$ cat config.mk
export PLATFORM = ihp-sg13g2
export DESIGN_NAME = uart_rx_framer_flat
export DESIGN_NICKNAME = d
export VERILOG_FILES = /design/src/rtl/uart_rx_framer_if.sv /design/src/rtl/uart_rx_framer.sv /design/src/flat_wrapper.sv
export SDC_FILE = /design/constraint.sdc
export NUM_CORES = 1
export LEC_CHECK = 0
export ABC_CLOCK_PERIOD_IN_PS = 1900
export BUFFER_PORTS_ARGS = -buffer_cell sg13g2_buf_2
export CAP_MARGIN = 30
export CORE_ASPECT_RATIO = 0.9
export CORE_UTILIZATION = 40
export DETAILED_ROUTE_END_ITERATION = 12
export HOLD_SLACK_MARGIN = 0.12
export SLEW_MARGIN = 5
export SYNTH_ARGS = -nofsm -noshare
export SYNTH_HDL_FRONTEND = slang
export SYNTH_SLANG_ARGS = --single-unit
export TNS_END_PERCENT = 50
$ cat constraint.sdc
create_clock -name clk -period 1.9 [get_ports clk]
set_input_delay 0.19 -clock clk [delete_from_list [all_inputs] [get_ports clk]]
set_output_delay 0.19 -clock clk [all_outputs]
set_load 0.005 [all_outputs]
$ cat src/rtl/uart_rx_framer_if.sv
// rtl/uart_rx_framer_if.sv - word/strobe bundle from the UART framer into the receive shifting row
// master = framer side, slave = shifting row side.

interface uart_rx_framer_if #(
  parameter int DATA_WIDTH = 8
);
  logic                  shifting_enable;
  logic [DATA_WIDTH-1:0] shifting_data;
  logic                  frame_error;
  logic                  parity_error;

  modport master (
    output shifting_enable,
    output shifting_data,
    output frame_error,
    output parity_error
  );

  modport slave (
    input shifting_enable,
    input shifting_data,
    input frame_error,
    input parity_error
  );
endinterface

$ cat src/rtl/uart_rx_framer.sv
// rtl/uart_rx_framer.sv - oversampling UART receive framer feeding the receive shifting row
// Recovers start/data/parity/stop framing and emits one word pulse per good frame.

module uart_rx_framer #(
  parameter int DATA_WIDTH = 8,
  parameter int OVERSAMPLE = 16,
  parameter int DIV_WIDTH  = 16
) (
  input  logic                 clk,
  input  logic                 arst_n,
  input  logic                 rx,
  input  logic [DIV_WIDTH-1:0] baud_div,
  input  logic                 parity_en,
  input  logic                 parity_odd,
  uart_rx_framer_if.master     rx_if
);

  localparam int OS_W  = $clog2(OVERSAMPLE);
  localparam int BIT_W = $clog2(DATA_WIDTH + 1);

  localparam logic [OS_W-1:0]  HALF_M1  = OS_W'(OVERSAMPLE / 2 - 1);
  localparam logic [OS_W-1:0]  FULL_M1  = OS_W'(OVERSAMPLE - 1);
  localparam logic [BIT_W-1:0] BIT_LAST = BIT_W'(DATA_WIDTH - 1);

  typedef enum logic [2:0] {
    S_IDLE,
    S_START,
    S_DATA,
    S_PARITY,
    S_STOP,
    S_WAIT_IDLE
  } state_t;

  state_t state, state_next;

  logic                  rx_m, rx_s;
  logic [DIV_WIDTH-1:0]  div_q, tick_cnt;
  logic                  tick;
  logic [OS_W-1:0]       samp_cnt;
  logic [BIT_W-1:0]      bit_cnt;
  logic                  par_en_q, par_odd_q, par_bad;
  logic [DATA_WIDTH-1:0] shift_reg;

  logic half_hit, full_hit;
  logic start_go, bit_wrap, data_shift, par_sample;
  logic pulse_ok, pulse_perr, pulse_ferr;

  always_ff @(posedge clk or negedge arst_n) begin
    if (!arst_n) begin
      rx_m <= 1'b1;
      rx_s <= 1'b1;
    end else begin
      rx_m <= rx;
      rx_s <= rx_m;
    end
  end

  // Configuration is frozen at the start edge; mid-frame changes wait for the next frame.
  always_ff @(posedge clk or negedge arst_n) begin
    if (!arst_n) begin
      div_q     <= DIV_WIDTH'(1);
      par_en_q  <= 1'b0;
      par_odd_q <= 1'b0;
    end else if (start_go) begin
      div_q     <= (baud_div == '0) ? DIV_WIDTH'(1) : baud_div;
      par_en_q  <= parity_en;
      par_odd_q <= parity_odd;
    end
  end

  assign tick = (tick_cnt >= div_q - DIV_WIDTH'(1));

  always_ff @(posedge clk or negedge arst_n) begin
    if (!arst_n) begin
      tick_cnt <= '0;
    end else if (start_go || tick) begin
      tick_cnt <= '0;
    end else begin
      tick_cnt <= tick_cnt + DIV_WIDTH'(1);
    end
  end

  assign half_hit = tick && (samp_cnt == HALF_M1);
  assign full_hit = tick && (samp_cnt == FULL_M1);

  always_ff @(posedge clk or negedge arst_n) begin
    if (!arst_n) begin
      state <= S_IDLE;
    end else begin
      state <= state_next;
    end
  end

  // IDLE is only ever entered with rx_s high, so a low level there is a falling edge.
  always_comb begin
    state_next = state;
    start_go   = 1'b0;
    bit_wrap   = 1'b0;
    data_shift = 1'b0;
    par_sample = 1'b0;
    pulse_ok   = 1'b0;
    pulse_perr = 1'b0;
    pulse_ferr = 1'b0;
    case (state)
      S_IDLE: begin
        if (!rx_s) begin
          start_go   = 1'b1;
          state_next = S_START;
        end
      end
      S_START: begin
        if (half_hit) begin
          bit_wrap   = 1'b1;
          state_next = rx_s ? S_IDLE : S_DATA;
        end
      end
      S_DATA: begin
        if (full_hit) begin
          bit_wrap   = 1'b1;
          data_shift = 1'b1;
          if (bit_cnt == BIT_LAST) begin
            state_next = par_en_q ? S_PARITY : S_STOP;
          end
        end
      end
      S_PARITY: begin
        if (full_hit) begin
          bit_wrap   = 1'b1;
          par_sample = 1'b1;
          state_next = S_STOP;
        end
      end
      S_STOP: begin
        if (full_hit) begin
          bit_wrap = 1'b1;
          if (rx_s) begin
            state_next = S_IDLE;
            if (par_bad) begin
              pulse_perr = 1'b1;
            end else begin
              pulse_ok = 1'b1;
            end
          end else begin
            pulse_ferr = 1'b1;
            state_next = S_WAIT_IDLE;
          end
        end
      end
      S_WAIT_IDLE: begin
        if (rx_s) begin
          state_next = S_IDLE;
        end
      end
      default: state_next = S_IDLE;
    endcase
  end

  always_ff @(posedge clk or negedge arst_n) begin
    if (!arst_n) begin
      samp_cnt <= '0;
    end else if (start_go || bit_wrap) begin
      samp_cnt <= '0;
    end else if (tick && (state != S_IDLE) && (state != S_WAIT_IDLE)) begin
      samp_cnt <= samp_cnt + 1'b1;
    end
  end

  // LSB arrives first, so shifting in from the top leaves bit k at index k.
  always_ff @(posedge clk or negedge arst_n) begin
    if (!arst_n) begin
      bit_cnt   <= '0;
      shift_reg <= '0;
      par_bad   <= 1'b0;
    end else if (start_go) begin
      bit_cnt <= '0;
      par_bad <= 1'b0;
    end else begin
      if (data_shift) begin
        bit_cnt   <= bit_cnt + 1'b1;
        shift_reg <= {rx_s, shift_reg[DATA_WIDTH-1:1]};
      end
      if (par_sample) begin
        par_bad <= rx_s ^ (^shift_reg) ^ par_odd_q;
      end
    end
  end

  always_ff @(posedge clk or negedge arst_n) begin
    if (!arst_n) begin
      rx_if.shifting_enable <= 1'b0;
      rx_if.shifting_data   <= '0;
      rx_if.frame_error     <= 1'b0;
      rx_if.parity_error    <= 1'b0;
    end else begin
      rx_if.shifting_enable <= pulse_ok;
      rx_if.frame_error     <= pulse_ferr;
      rx_if.parity_error    <= pulse_perr;
      if (pulse_ok) begin
        rx_if.shifting_data <= shift_reg;
      end
    end
  end

endmodule

$ cat src/flat_wrapper.sv
// flat-port wrapper written by rule: the top's interface ports become plain ports
module uart_rx_framer_flat 
#(
  parameter int DATA_WIDTH = 8,
  parameter int OVERSAMPLE = 16,
  parameter int DIV_WIDTH  = 16
)
  (clk, arst_n, rx, baud_div, parity_en, parity_odd, rx_if_shifting_enable, rx_if_shifting_data, rx_if_frame_error, rx_if_parity_error);
  uart_rx_framer_if #(.DATA_WIDTH(DATA_WIDTH)) rx_if_i ();
  input  logic clk;
  input  logic arst_n;
  input  logic rx;
  input  logic [DIV_WIDTH-1:0] baud_div;
  input  logic parity_en;
  input  logic parity_odd;
  output wire logic [$bits(rx_if_i.shifting_enable)-1:0] rx_if_shifting_enable;
  output wire logic [$bits(rx_if_i.shifting_data)-1:0] rx_if_shifting_data;
  output wire logic [$bits(rx_if_i.frame_error)-1:0] rx_if_frame_error;
  output wire logic [$bits(rx_if_i.parity_error)-1:0] rx_if_parity_error;
  assign rx_if_shifting_enable = rx_if_i.shifting_enable;
  assign rx_if_shifting_data = rx_if_i.shifting_data;
  assign rx_if_frame_error = rx_if_i.frame_error;
  assign rx_if_parity_error = rx_if_i.parity_error;
  uart_rx_framer #(.DATA_WIDTH(DATA_WIDTH), .OVERSAMPLE(OVERSAMPLE), .DIV_WIDTH(DIV_WIDTH)) u_core (.clk(clk), .arst_n(arst_n), .rx(rx), .baud_div(baud_div), .parity_en(parity_en), .parity_odd(parity_odd), .rx_if(rx_if_i));
endmodule
# After elaboration in Yosys (flattened, before gate mapping)
# Index checks and enable logic that the tools add are counted.
# totals
inputBits,21
word_cells,91
output_inout_bits,11
register_bits,67
# op_classes
muxes,36
bitwise,3
order_cmp,1
addsub,4
eq_ne,16
reduce_logical,16
# ops
op,count
two-way mux 16 bit,2
two-way mux 3 bit,9
two-way mux 1 bit,18
case mux 3 bit (6 select lines),1
"adder 16 x 1 -> 16 bit, second input constant",1
>= comparator 16 bit,1
zero test 16 bit,1
two-way mux 4 bit,4
"subtractor 16 x 1 -> 16 bit, second input constant",1
"inequality test 2 x 1 -> 1 bit, second input constant",6
"adder 4 x 1 -> 4 bit, second input constant",2
"== test 4 x 3 -> 1 bit, second input constant",2
parity 8 bit,1
AND reduction 7 bit,1
"== test 3 x 2 -> 1 bit, second input constant",2
"== test 3 bit, second input constant",2
nonzero test 2 bit,3
"== test 4 bit, second input constant",1
logical AND 1 bit,4
"== test 3 x 1 -> 1 bit, second input constant",1
zero test 3 bit,1
"inequality test 3 bit, second input constant",1
nonzero test 3 bit,1
OR reduction 3 bit,1
7 further kinds,9

# Logic depth before layout (Yosys ltp)
# Gate-level depths: netlist of run 1.
# logic_depth
word_depth,7
mapped_depth,14
ltp_nobuf,9

# Least setup slack after synthesis of run 1
# No wires, ideal clock.
# synth_path
path_type,reg2reg
start,register u_core.div_q[8]
end,register u_core.shift_reg[7]
setup_ns,0.122
path_buffers,5
required_ns,1.778
path_slack_ns,-0.049
path_stages_with_launch,15
arrival_ns,1.827
cell_sequence,dfrbpq_1 buf_4 nor4_1 nand4_1 buf_2 a221oi_1 and3_2 a21oi_1 or4_1 buf_2 a21o_1 buf_8 nor2_2 buf_8 mux2_1
# synth_via
elab_chain_len,6
# synth_rtl
item,line_no,source
from (decl),uart_rx_framer.sv:37,"logic [DIV_WIDTH-1:0] div_q, tick_cnt;"
from (signal assigned),uart_rx_framer.sv:65,div_q <= (baud_div == '0) ? DIV_WIDTH'(1) : baud_div;
subtractor 16 x 1 -> 16 bit,uart_rx_framer.sv:71,assign tick = (tick_cnt >= div_q - DIV_WIDTH'(1));
>= comparator 16 bit,uart_rx_framer.sv:71,
logical AND 1 bit,uart_rx_framer.sv:84,assign full_hit = tick && (samp_cnt == FULL_M1);
two-way mux 1 bit,uart_rx_framer.sv:118,if (full_hit) begin
two-way mux 1 bit,uart_rx_framer.sv:104,case (state)
AND reduction 2 bit (no line),--,
to (signal assigned),uart_rx_framer.sv:180,"shift_reg <= {rx_s, shift_reg[DATA_WIDTH-1:1]};"
to (decl),uart_rx_framer.sv:42,logic [DATA_WIDTH-1:0] shift_reg;
# No other way between the ends.
# A chain may end at the register's enable or synchronous reset.

# Worst setup path in the final report of run 1
# layout_path
start,register u_core.div_q[7]
end,register u_core.rx_if.shifting_data[0] (netlist name)
# layout_via
elab_chain_len,5
# layout_rtl
item,line_no,source
subtractor 16 x 1 -> 16 bit,uart_rx_framer.sv:71,
>= comparator 16 bit,uart_rx_framer.sv:71,
logical AND 1 bit,uart_rx_framer.sv:84,
two-way mux 1 bit,uart_rx_framer.sv:134,if (full_hit) begin
two-way mux 1 bit,uart_rx_framer.sv:104,
# No other way between the ends.

==> results.toml, run 1 <==
[outcome]
status = "complete, but fails checks"
violations = "max-fanout violations, negative setup slack"

[routing]
first_iter_violations = 160
firstDrtPassIters = 4
ant_nets = 0
viasPerCell = 6.159
vias = 3671
wl_metal2_mm = 7.348
route.metal3.wl_mm = 6.557
wl_mm = 14.53
wl_metal4_um = 619
wire_per_inst_um = 24.37
drc = 0

[logic_synthesis]
synthTopCellsByArea = "dfrbpq_1 43%, mux2_1 9.4%, nor2_1 4.6%"
seq_area_frac_synth_pct = 43.38
syn_inst = 475
syn_nets = 496
ys_ff_latch = 67
ys_types = 35
yosysWarnings = 1
synth_area_um2 = 7566
synth_largest_area_cell = "dfrbpq_1"
yosysMostFrequentCell = "dfrbpq_1"
synth_top_area_share_pct = 43.38
ys_dominant_reg_cell = "dfrbpq_1"
synthTopCellsByCount = "67 x dfrbpq_1, 48 x nor2_1, 39 x mux2_1"
avgSynthCellArea_um2 = 15.93

[sta]
relSlewSlack_pct = 89.09
drv_fanout = 1
max_freq_mhz = 506.8
skew_ps = 6.749
setup_viol = 36
rsz0062_at_grt = "yes"
final_hold_viol_count = 0
worst_pin_slew_ps = 273.6
slew_viol_final = 0
post-route-period-util_pct = 103.9
fin_crit_ps = 1973
fin_ws_ps = -73.22

[job]
max-cap-violations = 0

[finish]
postLayoutCellArea_um2 = 9355
fillers = 1044
largest_registers = "u_core.div_q (16), u_core.tick_cnt (16)"
antenna_cells = 0
final-seq-area_um2 = 3284
drive_gt1_share_pct = 14.77
area_growth_pct = 23.65
fin_nets = 606
multi_input_area_um2 = 3818

[setup_path]
r2r_end = "u_core.rx_if.shifting_data[0]$_DFFE_PN0P_"
reg2regPathDepth = 12
crit_slowest_cell = "or4_1"
critical_path_required_ps = 2070
startpoint = "u_core.div_q[7]$_DFFE_PN0P_"
crit_family = "simple AND/OR/NAND/NOR gates"
path_buf_inv = 3
start_kind = "register"
path_class = "reg2reg"
crit_path_max_incr_delay_ps = 250
cp-end-kind = "register"
reg2reg_from = "u_core.div_q[7]$_DFFE_PN0P_"
crit_fanout = 8
cp.arrival_ps = 2150
r2r_slack_ps = -70
path_cells = "nor4_2 > buf_2 > nand4_1 > a221oi_1 > and3_2 > a22oi_1 > or4_1 > buf_1 > a21oi_2 > nand3_1 > buf_4 > mux2_1"

[clocking]
clock-root-buffer = "buf_8"
clk_pin_slew_ps = 30
clk_latency_ps = 290
clock_sinks = 67
htree_num_levels = 4
numCtsBuffers = 17
tritoncts = "built"
cts_buffer_depth = 2

[hold_path]
hp-class = "reg2reg"
worstHoldStart = "u_core.rx_m$_DFF_PN1_"
whs_endpoint = "u_core.rx_s$_DFF_PN1_"
whs_path_depth = 0

[placed_design]
port_buffers = 31
place_hpwl_mm = 10.66
placed_area_um2 = 8041
routabilityCongestion = 0.4874
preCtsSetupSlack_ps = -91.66

[die]
die_w_um = 180.0
num_rows = 34
start_util_pct = 40.75
dieArea_um2 = 29780
fp.coreArea_um2 = 18570
die_h_um = 165.5
pin_count = 32
nWellTaps = 0

[power_and_ir_drop]
power_frac_comb_pct = 23.2
p_per_area_nw_per_um2 = 586.0
switching_share_pct = 24.71
p_int_uw = 4127
leakagePower_uw = 0.6402
p_sw_uw = 1355
seq_power_share_pct = 43.8
p_clk_share_pct = 33.0
ir_drop_uv = 5965

[global_route]
grt_pass1_vias = 3650
grt_first_pass_wirelength_mm = 22.96
antenna_found_initial = 0
grt_start_max_net_pins = 17
grt_overflow = 0
grt.total_usage_pct = 6.766
## cells in the final DEF, fill, tap and decap left out, drive strengths merged, types with 8 or more instances in the layout
master | synthesis | final
and2 | 11 | 11
mux2 | 39 | 39
a21oi | 17 | 17
dfrbpq | 67 | 67
xnor2 | 22 | 22
nor2b | 9 | 9
dlygate4sd3 | 0 | 20
a21o | 8 | 8
a22oi | 9 | 9
nor3 | 11 | 11
buf | 43 | 131
nor2 | 49 | 49
nor4 | 10 | 10
nand4 | 8 | 8
inv | 21 | 34
o21ai | 35 | 35
nand2 | 32 | 32
nand3 | 16 | 16
nand2b | 23 | 23
## power by group through the flow
stage | clock [µW] | sequential [µW] | combinational [µW]
floorplan | 0 | 2300 | 1000
global placement | 0 | 2410 | 1170
detailed placement | 0 | 2410 | 1200
CTS | 1830 | 2400 | 1240
global route | 1890 | 2430 | 1400
finish | 1810 | 2400 | 1270
## per-stage QoR
| step | hold slack, ps | setup TNS (ps) | std cells | power (µW) | util [%] |
|---|---|---|---|---|---|
| after floorplan | 183.6 | -301.2 | 475 | 3299 | - |
| after global placement | 184.6 | -112.6 | 536 | 3585 | 43.31 |
| after detailed placement | 184.2 | -1052 | 536 | 3615 | 43.31 |
| after CTS | 124.2 | -1594 | 591 | 5475 | 49.69 |
| after global routing | 203.0 | -6479 | 596 | 5720 | 50.38 |
| final | 192.0 | -1235 | 596 | 5482 | 50.38 |
## layer usage
| metal | vias to the layer above | part of all wire [%] | global-route usage (%) |
|---|---|---|---|
| Metal3 | 91 | 45 | 10.91 |
| Metal5 | - | 0 | 0 |
| Metal2 | 1668 | 51 | 16.63 |
| Metal1 | 1912 | - | - |
| Metal4 | 0 | 4.3 | 0.1380 |
## cell families after synthesis
| logic type | synth area share [%] |
|---|---|
| AO/OA/AOI/OAI | 10.28 |
| multiplexers | 9.353 |
| XOR/XNOR | 5.564 |
| flip-flops | 43.38 |
| AND/OR/NAND/NOR | 24.49 |
| buffers and inverters | 6.931 |
## area by class of cell
type / instances / share of cell area [%]
Multi-Input combinational cell: 344 / 40.81
Sequential cell: 67 / 35.10
Timing Repair Buffer: 134 / 14.10
Clock buffer: 17 / 8.010
Inverter: 21 / 1.222
Clock inverter: 13 / 0.7564
## worst max-delay path by stage
| stage | endpoint | slack [ps] | depth (start not counted) |
|---|---|---|---|
| 6_report | u_core.rx_if.shifting_data[0]$_DFFE_PN0P_ | -70 | 12 |
| 5_1_grt | u_core.bit_cnt[2]$_DFFE_PN0P_ | -190 | 11 |
| 4_1_cts | u_core.shift_reg[3]$_DFFE_PN0P_ | -90 | 11 |
| 3_5_place_dp | u_core.shift_reg[3]$_DFFE_PN0P_ | -90 | 11 |
| 3_3_place_gp | u_core.shift_reg[5]$_DFFE_PN0P_ | -10 | 11 |
| 2_1_floorplan | u_core.shift_reg[7]$_DFFE_PN0P_ | -30 | 14 |
## what timing repair did
action | in CTS | in global routing
resized for setup | 4 | 16
pin swaps | 8 | 8
setup endpoints to repair | 31 | 47
hold buffers | 19 | 1
endpoints found under the hold margin | 21 | 1
setup buffers | 6 | 4
(Power assumes the default switching activity.)
==> run 2: changes to the inputs <==
BUFFER_PORTS_ARGS = -buffer_cell sg13g2_buf_4   (was -buffer_cell sg13g2_buf_2)
==> run 2 against run 1 <==
Net effect:
- the run still ends with max-fanout violations, negative setup slack unresolved
- via count fell by 2.2%
- cell count decreased by 0.17%
- core utilization increased by 0.58 points
- non-clock buffer count is 1 lower
- first-iteration DRC count increased by 3.8%
- sequential share of layout area fell by 0.38 points
- combinational power grew 4%
- global-route usage barely moved
- wire length decreased by 1.7%
- register-to-register slack about the same
- total power up 0.87%
- hold slack lost 0.53 ps
- largest power group unchanged
==> results.toml, run 2 (same netlist as run 1, synthesis figures left out) <==
[routing]
drc = 0
vias = 3592
first_iter_violations = 166
viasPerCell = 6.037
wire_per_inst_um = 23.99
ant_nets = 0
wl_mm = 14.28
firstDrtPassIters = 4

[die]
pin_count = 32
fp.coreArea_um2 = 18570
start_util_pct = 40.75
die_h_um = 165.5
die_w_um = 180.0
nWellTaps = 0
dieArea_um2 = 29780
num_rows = 34

[finish]
area_growth_pct = 25.06
finalNonFillerCells = 595
antenna_cells = 0
fin_nets = 605
multi_input_area_um2 = 3779
final_cell_mix = "65 x buf_1, 65 x dfrbpq_1, 47 x nor2_1, 39 x mux2_1, 35 x o21ai_1"
final-seq-area_um2 = 3286
fillers = 1027
drive_gt1_share_pct = 13.11
postLayoutCellArea_um2 = 9462
post-route-util_pct = 50.96
largest_registers = "u_core.div_q (16), u_core.tick_cnt (16)"

[global_route]
grt_first_pass_wirelength_mm = 22.90
gr-usage-metal4_pct = 0
grt_start_max_net_pins = 17
grt_overflow = 0
grt_util_metal2_pct = 16.26
grt_pass1_vias = 3758
antenna_found_initial = 0
top_usage_layer = "Metal2"
grt.total_usage_pct = 6.783
use_metal3_pct = 11.36

[clocking]
clk_latency_ps = 290
clock_sinks = 67
clk_pin_slew_ps = 30
numCtsBuffers = 17
clock-root-buffer = "buf_8"
tritoncts = "built"
cts_buffer_depth = 2
htree_num_levels = 4

[power_and_ir_drop]
p_total_uw = 5529
p_sw_uw = 1380
switching_share_pct = 24.95
p_int_uw = 4149
ir_drop_uv = 5204
p_clk_share_pct = 32.9
p_per_area_nw_per_um2 = 584.4
power_frac_comb_pct = 23.8
seq_power_share_pct = 43.3
leakagePower_uw = 0.6381

[setup_path]
crit_fanout = 8
critical_path_required_ps = 2080
start_kind = "register"
cp.arrival_ps = 2150
path_class = "reg2reg"
cp-end-kind = "register"

[placed_design]
placed_area_um2 = 8192
routabilityCongestion = 0.4906
place_inst = 534
place_hpwl_mm = 10.57
port_buffers = 31

[sta]
max_freq_mhz = 507.5
setup_tns_ps = -1066
final_hold_viol_count = 0
rsz0062_at_grt = "yes"
fin_ws_ps = -70.38
setup_viol = 35
relSlewSlack_pct = 80.67
slew_viol_final = 0
fin_crit_ps = 1970
post-route-period-util_pct = 103.7
skew_ps = 5.050
worst_pin_slew_ps = 484.8
drv_fanout = 1

[hold_path]
hp-class = "reg2reg"

[job]
max-cap-violations = 0

[outcome]
violations = "max-fanout violations, negative setup slack"
status = "complete, but fails checks"
## run 2: final cells by class
class	instances	share of cell area, %
Timing Repair Buffer	133	15.46
Multi-Input combinational cell	344	39.94
Sequential cell	67	34.73
Inverter	21	1.208
Clock buffer	17	7.919
Clock inverter	13	0.7478
## run 2: path summary, 6_finish.rpt
path | from | cells past startpoint | endpoint | slack (ps)
max in group asynchronous | arst_n | 4 | u_core.div_q[9]$_DFFE_PN0P_ | 880
min in group asynchronous | arst_n | 2 | u_core.rx_if.shifting_data[1]$_DFFE_PN0P_ | 470
setup / recovery | u_core.div_q[7]$_DFFE_PN0P_ | 12 | u_core.rx_if.shifting_data[7]$_DFFE_PN0P_ | -70
hold reg to reg | u_core.rx_m$_DFF_PN1_ | 0 | u_core.rx_s$_DFF_PN1_ | 190
hold / removal | u_core.rx_m$_DFF_PN1_ | 0 | u_core.rx_s$_DFF_PN1_ | 190
setup reg to reg | u_core.div_q[7]$_DFFE_PN0P_ | 12 | u_core.rx_if.shifting_data[7]$_DFFE_PN0P_ | -70
## run 2: per-stage QoR
step / hold slack, ps / setup WS, ps
2_1_floorplan: 183.6 / -33.08
3_3_place_gp: 185.0 / -16.32
3_5_place_dp: 184.2 / -46.12
4_1_cts: 191.8 / -34.00
5_1_grt: 193.5 / -209.4
6_report: 191.5 / -70.38
## run 2: metal layers
metal	up-vias	routed length, µm	share of wire (%)
Metal1	1904	-	-
Metal2	1617	7424	52
Metal3	69	6501	46
Metal4	2	331	2.3
Metal5	-	19	0.13
## run 2: critical path, stage by stage, from the launching register on
cell and delay [ps]:
dfrbpq_2 190, nor4_2 190, buf_2 140, nand4_1 120, a221oi_1 170, and3_2 180, a22oi_1 70, or4_1 240
buf_1 90, a21oi_2 70, nand3_1 100, buf_4 140, mux2_1 140
## run 2: power by group through the flow
stage,sequential [µW],clock [µW],combinational [µW]
6_report,2400,1820,1320
5_1_grt,2420,1900,1450
4_1_cts,2390,1840,1290
3_5_place_dp,2400,0,1220
3_3_place_gp,2400,0,1190
2_1_floorplan,2300,0,1000
## run 2: timing repair
item | 4_1_cts | 5_1_grt
hold endpoints to repair | 20 | 0
setup buffers | 7 | 4
hold buffers | 20 | 0
pin swaps | 4 | 1
setup endpoints to repair | 40 | 47
gates resized for setup | 5 | 3
==> run 3: changes to the inputs <==
ABC_CLOCK_PERIOD_IN_PS = 1700   (was 1900)
clock period = 1.7 ns   (was 1.9 ns; I/O delays follow)
==> run 3 against run 2 <==
Net effect:
- the flow still finishes with violations (max-fanout violations, negative setup slack)
- combinational power up 26%
- register-to-register slack worse by 190 ps
- count of clock-buffer cells in the layout unchanged
- sequential cell count unchanged
- critical endpoint is now u_core.samp_cnt[3]$_DFFE_PN0P_
==> results.toml, run 3 (same netlist as run 1, synthesis figures left out) <==
[outcome]
status = "complete, but fails checks"
violations = "max-fanout violations, negative setup slack"

[finish]
drive_gt1_share_pct = 15.49
final_cell_mix = "102 x buf_1, 64 x dfrbpq_1, 42 x nor2_1, 39 x mux2_1, 35 x o21ai_1"
fillers = 1025
post-route-util_pct = 53.31
final_common_cell = "buf_1"
largest_registers = "u_core.div_q (16), u_core.tick_cnt (16)"
area_growth_pct = 30.84
fin_nets = 649
antenna_cells = 0

[power_and_ir_drop]
p_per_area_nw_per_um2 = 642.0
switching_share_pct = 25.15
seq_power_share_pct = 41.9
power_frac_comb_pct = 26.1
p_sw_uw = 1599
ir_drop_uv = 16440
p_int_uw = 4757
leakagePower_uw = 0.6162
p_clk_share_pct = 32.0
p_total_uw = 6356

[clocking]
cts_buffer_depth = 2
htree_num_levels = 4
clock_sinks = 67
clk_latency_ps = 290
clock-root-buffer = "buf_8"
clk_pin_slew_ps = 30
tritoncts = "built"
numCtsBuffers = 17

[hold_path]
whs_endpoint = "u_core.rx_s$_DFF_PN1_"
whs_path_depth = 0
hp-class = "reg2reg"
worstHoldStart = "u_core.rx_m$_DFF_PN1_"

[setup_path]
critical_path_required_ps = 1830
crit_family = "simple AND/OR/NAND/NOR gates"
cp.arrival_ps = 2090
path_buf_inv = 3
reg2regPathDepth = 12
path_class = "reg2reg"
reg2reg_from = "u_core.div_q[7]$_DFFE_PN0P_"
r2r_end = "u_core.samp_cnt[3]$_DFFE_PN0P_"
r2r_slack_ps = -260
cp-end-kind = "register"
start_kind = "register"
crit_slowest_cell = "or4_1"
crit_path_max_incr_delay_ps = 240
path_cells = "nor4_2 > buf_2 > nand4_1 > a221oi_1 > and3_2 > a22oi_1 > or4_1 > buf_1 > a21oi_2 > buf_2 > a22oi_1 > a221oi_1"
crit_fanout = 6

[job]
max-cap-violations = 0

[global_route]
grt.total_usage_pct = 7.082
antenna_found_initial = 0
grt_pass1_vias = 3887
grt_overflow = 0
grt_start_max_net_pins = 17
grt_first_pass_wirelength_mm = 24.03

[sta]
fin_ws_ps = -257.5
relSlewSlack_pct = 88.99
slew_viol_final = 0
post-route-period-util_pct = 115.1
worst_pin_slew_ps = 275.9
final_hold_viol_count = 0
fin_crit_ps = 1958
setup_viol = 47
drv_fanout = 1
rsz0062_at_grt = "yes"
max_freq_mhz = 510.8
skew_ps = 4.870

[routing]
viasPerCell = 6.000
ant_nets = 0
vias = 3834
wire_per_inst_um = 23.21
wl_mm = 14.83
firstDrtPassIters = 4
first_iter_violations = 145
drc = 0

[die]
die_h_um = 165.5
pin_count = 32
fp.coreArea_um2 = 18570
start_util_pct = 40.75
num_rows = 34
die_w_um = 180.0
dieArea_um2 = 29780
nWellTaps = 0

[placed_design]
place_hpwl_mm = 11.09
port_buffers = 31
routabilityCongestion = 0.4737
==> run 3: worst max path at each step <==
| stage | start | slack, ps | cells after the start | to |
|---|---|---|---|---|
| after global routing | u_core.div_q[4]$_DFFE_PN0P_ | -400 | 13 | u_core.samp_cnt[3]$_DFFE_PN0P_ |
| after CTS | u_core.div_q[4]$_DFFE_PN0P_ | -210 | 15 | u_core.state[2]$_DFFE_PN0P_ |
| after floorplan | u_core.div_q[3]$_DFFE_PN0P_ | -230 | 14 | u_core.shift_reg[7]$_DFFE_PN0P_ |
| after detailed placement | u_core.div_q[3]$_DFFE_PN0P_ | -300 | 12 | u_core.samp_cnt[3]$_DFFE_PN0P_ |
| final | u_core.div_q[7]$_DFFE_PN0P_ | -260 | 12 | u_core.samp_cnt[3]$_DFFE_PN0P_ |
| after global placement | u_core.div_q[3]$_DFFE_PN0P_ | -180 | 11 | u_core.bit_cnt[1]$_DFFE_PN0P_ |
==> run 3: through the flow <==
| step | setup TNS [ps] | instances | instance area (µm²) | hold WS, ps | worst slack [ps] |
|---|---|---|---|---|---|
| after floorplan | -4603 | 475 | 7577 | 183.6 | -233.1 |
| after global placement | -6779 | 575 | 8499 | 184.5 | -177.9 |
| after detailed placement | -9088 | 575 | 8499 | 184.2 | -295.9 |
| after CTS | -6757 | 633 | 9740 | 192.0 | -206.6 |
| after global routing | -15100 | 639 | 9899 | 193.4 | -399.3 |
| final | -8846 | 639 | 9899 | 191.7 | -257.5 |
==> run 3: timing repair <==
item | 4_1_cts | 5_1_grt
setup endpoints to repair | 47 | 47
hold buffers | 20 | 0
hold endpoints to repair | 21 | 0
gates cloned | 0 | 0
setup buffers | 8 | 8
pin swaps | 4 | 18
resized for setup | 9 | 20
==> run 3: power by group through the flow <==
stage	combinational [µW]	clock (µW)	sequential [µW]
after floorplan	1120	0	2570
final	1660	2030	2660
after detailed placement	1510	0	2660
after global routing	1830	2120	2690
after CTS	1570	2050	2650
after global placement	1470	0	2660
==> run 3: per-layer routing <==
| metal | wire length (µm) | global-route usage [%] |
|---|---|---|
| Metal2 | 7861 | 17.45 |
| Metal3 | 6481 | 11.40 |
| Metal4 | 485 | 0.1227 |
| Metal5 | 0 | 0 |
==> run 3: worst register-to-register path: stages, from the launching register on <==
cell and delay, ps:
dfrbpq_2 190, nor4_2 160, buf_2 140, nand4_1 120, a221oi_1 190, and3_2 180, a22oi_1 80, or4_1 240
buf_1 90, a21oi_2 70, buf_2 130, a22oi_1 90, a221oi_1 130
==> run 3: layout make-up <==
cell class | instances | area (µm²) | share of cell area, %
multi-input combinational | 344 | 3830 | 38.69
clock inverter | 13 | 70.76 | 0.7148
timing repair buffer | 177 | 1847 | 18.66
clock buffer | 17 | 749.3 | 7.570
sequential | 67 | 3288 | 33.21
inverter | 21 | 114.3 | 1.155
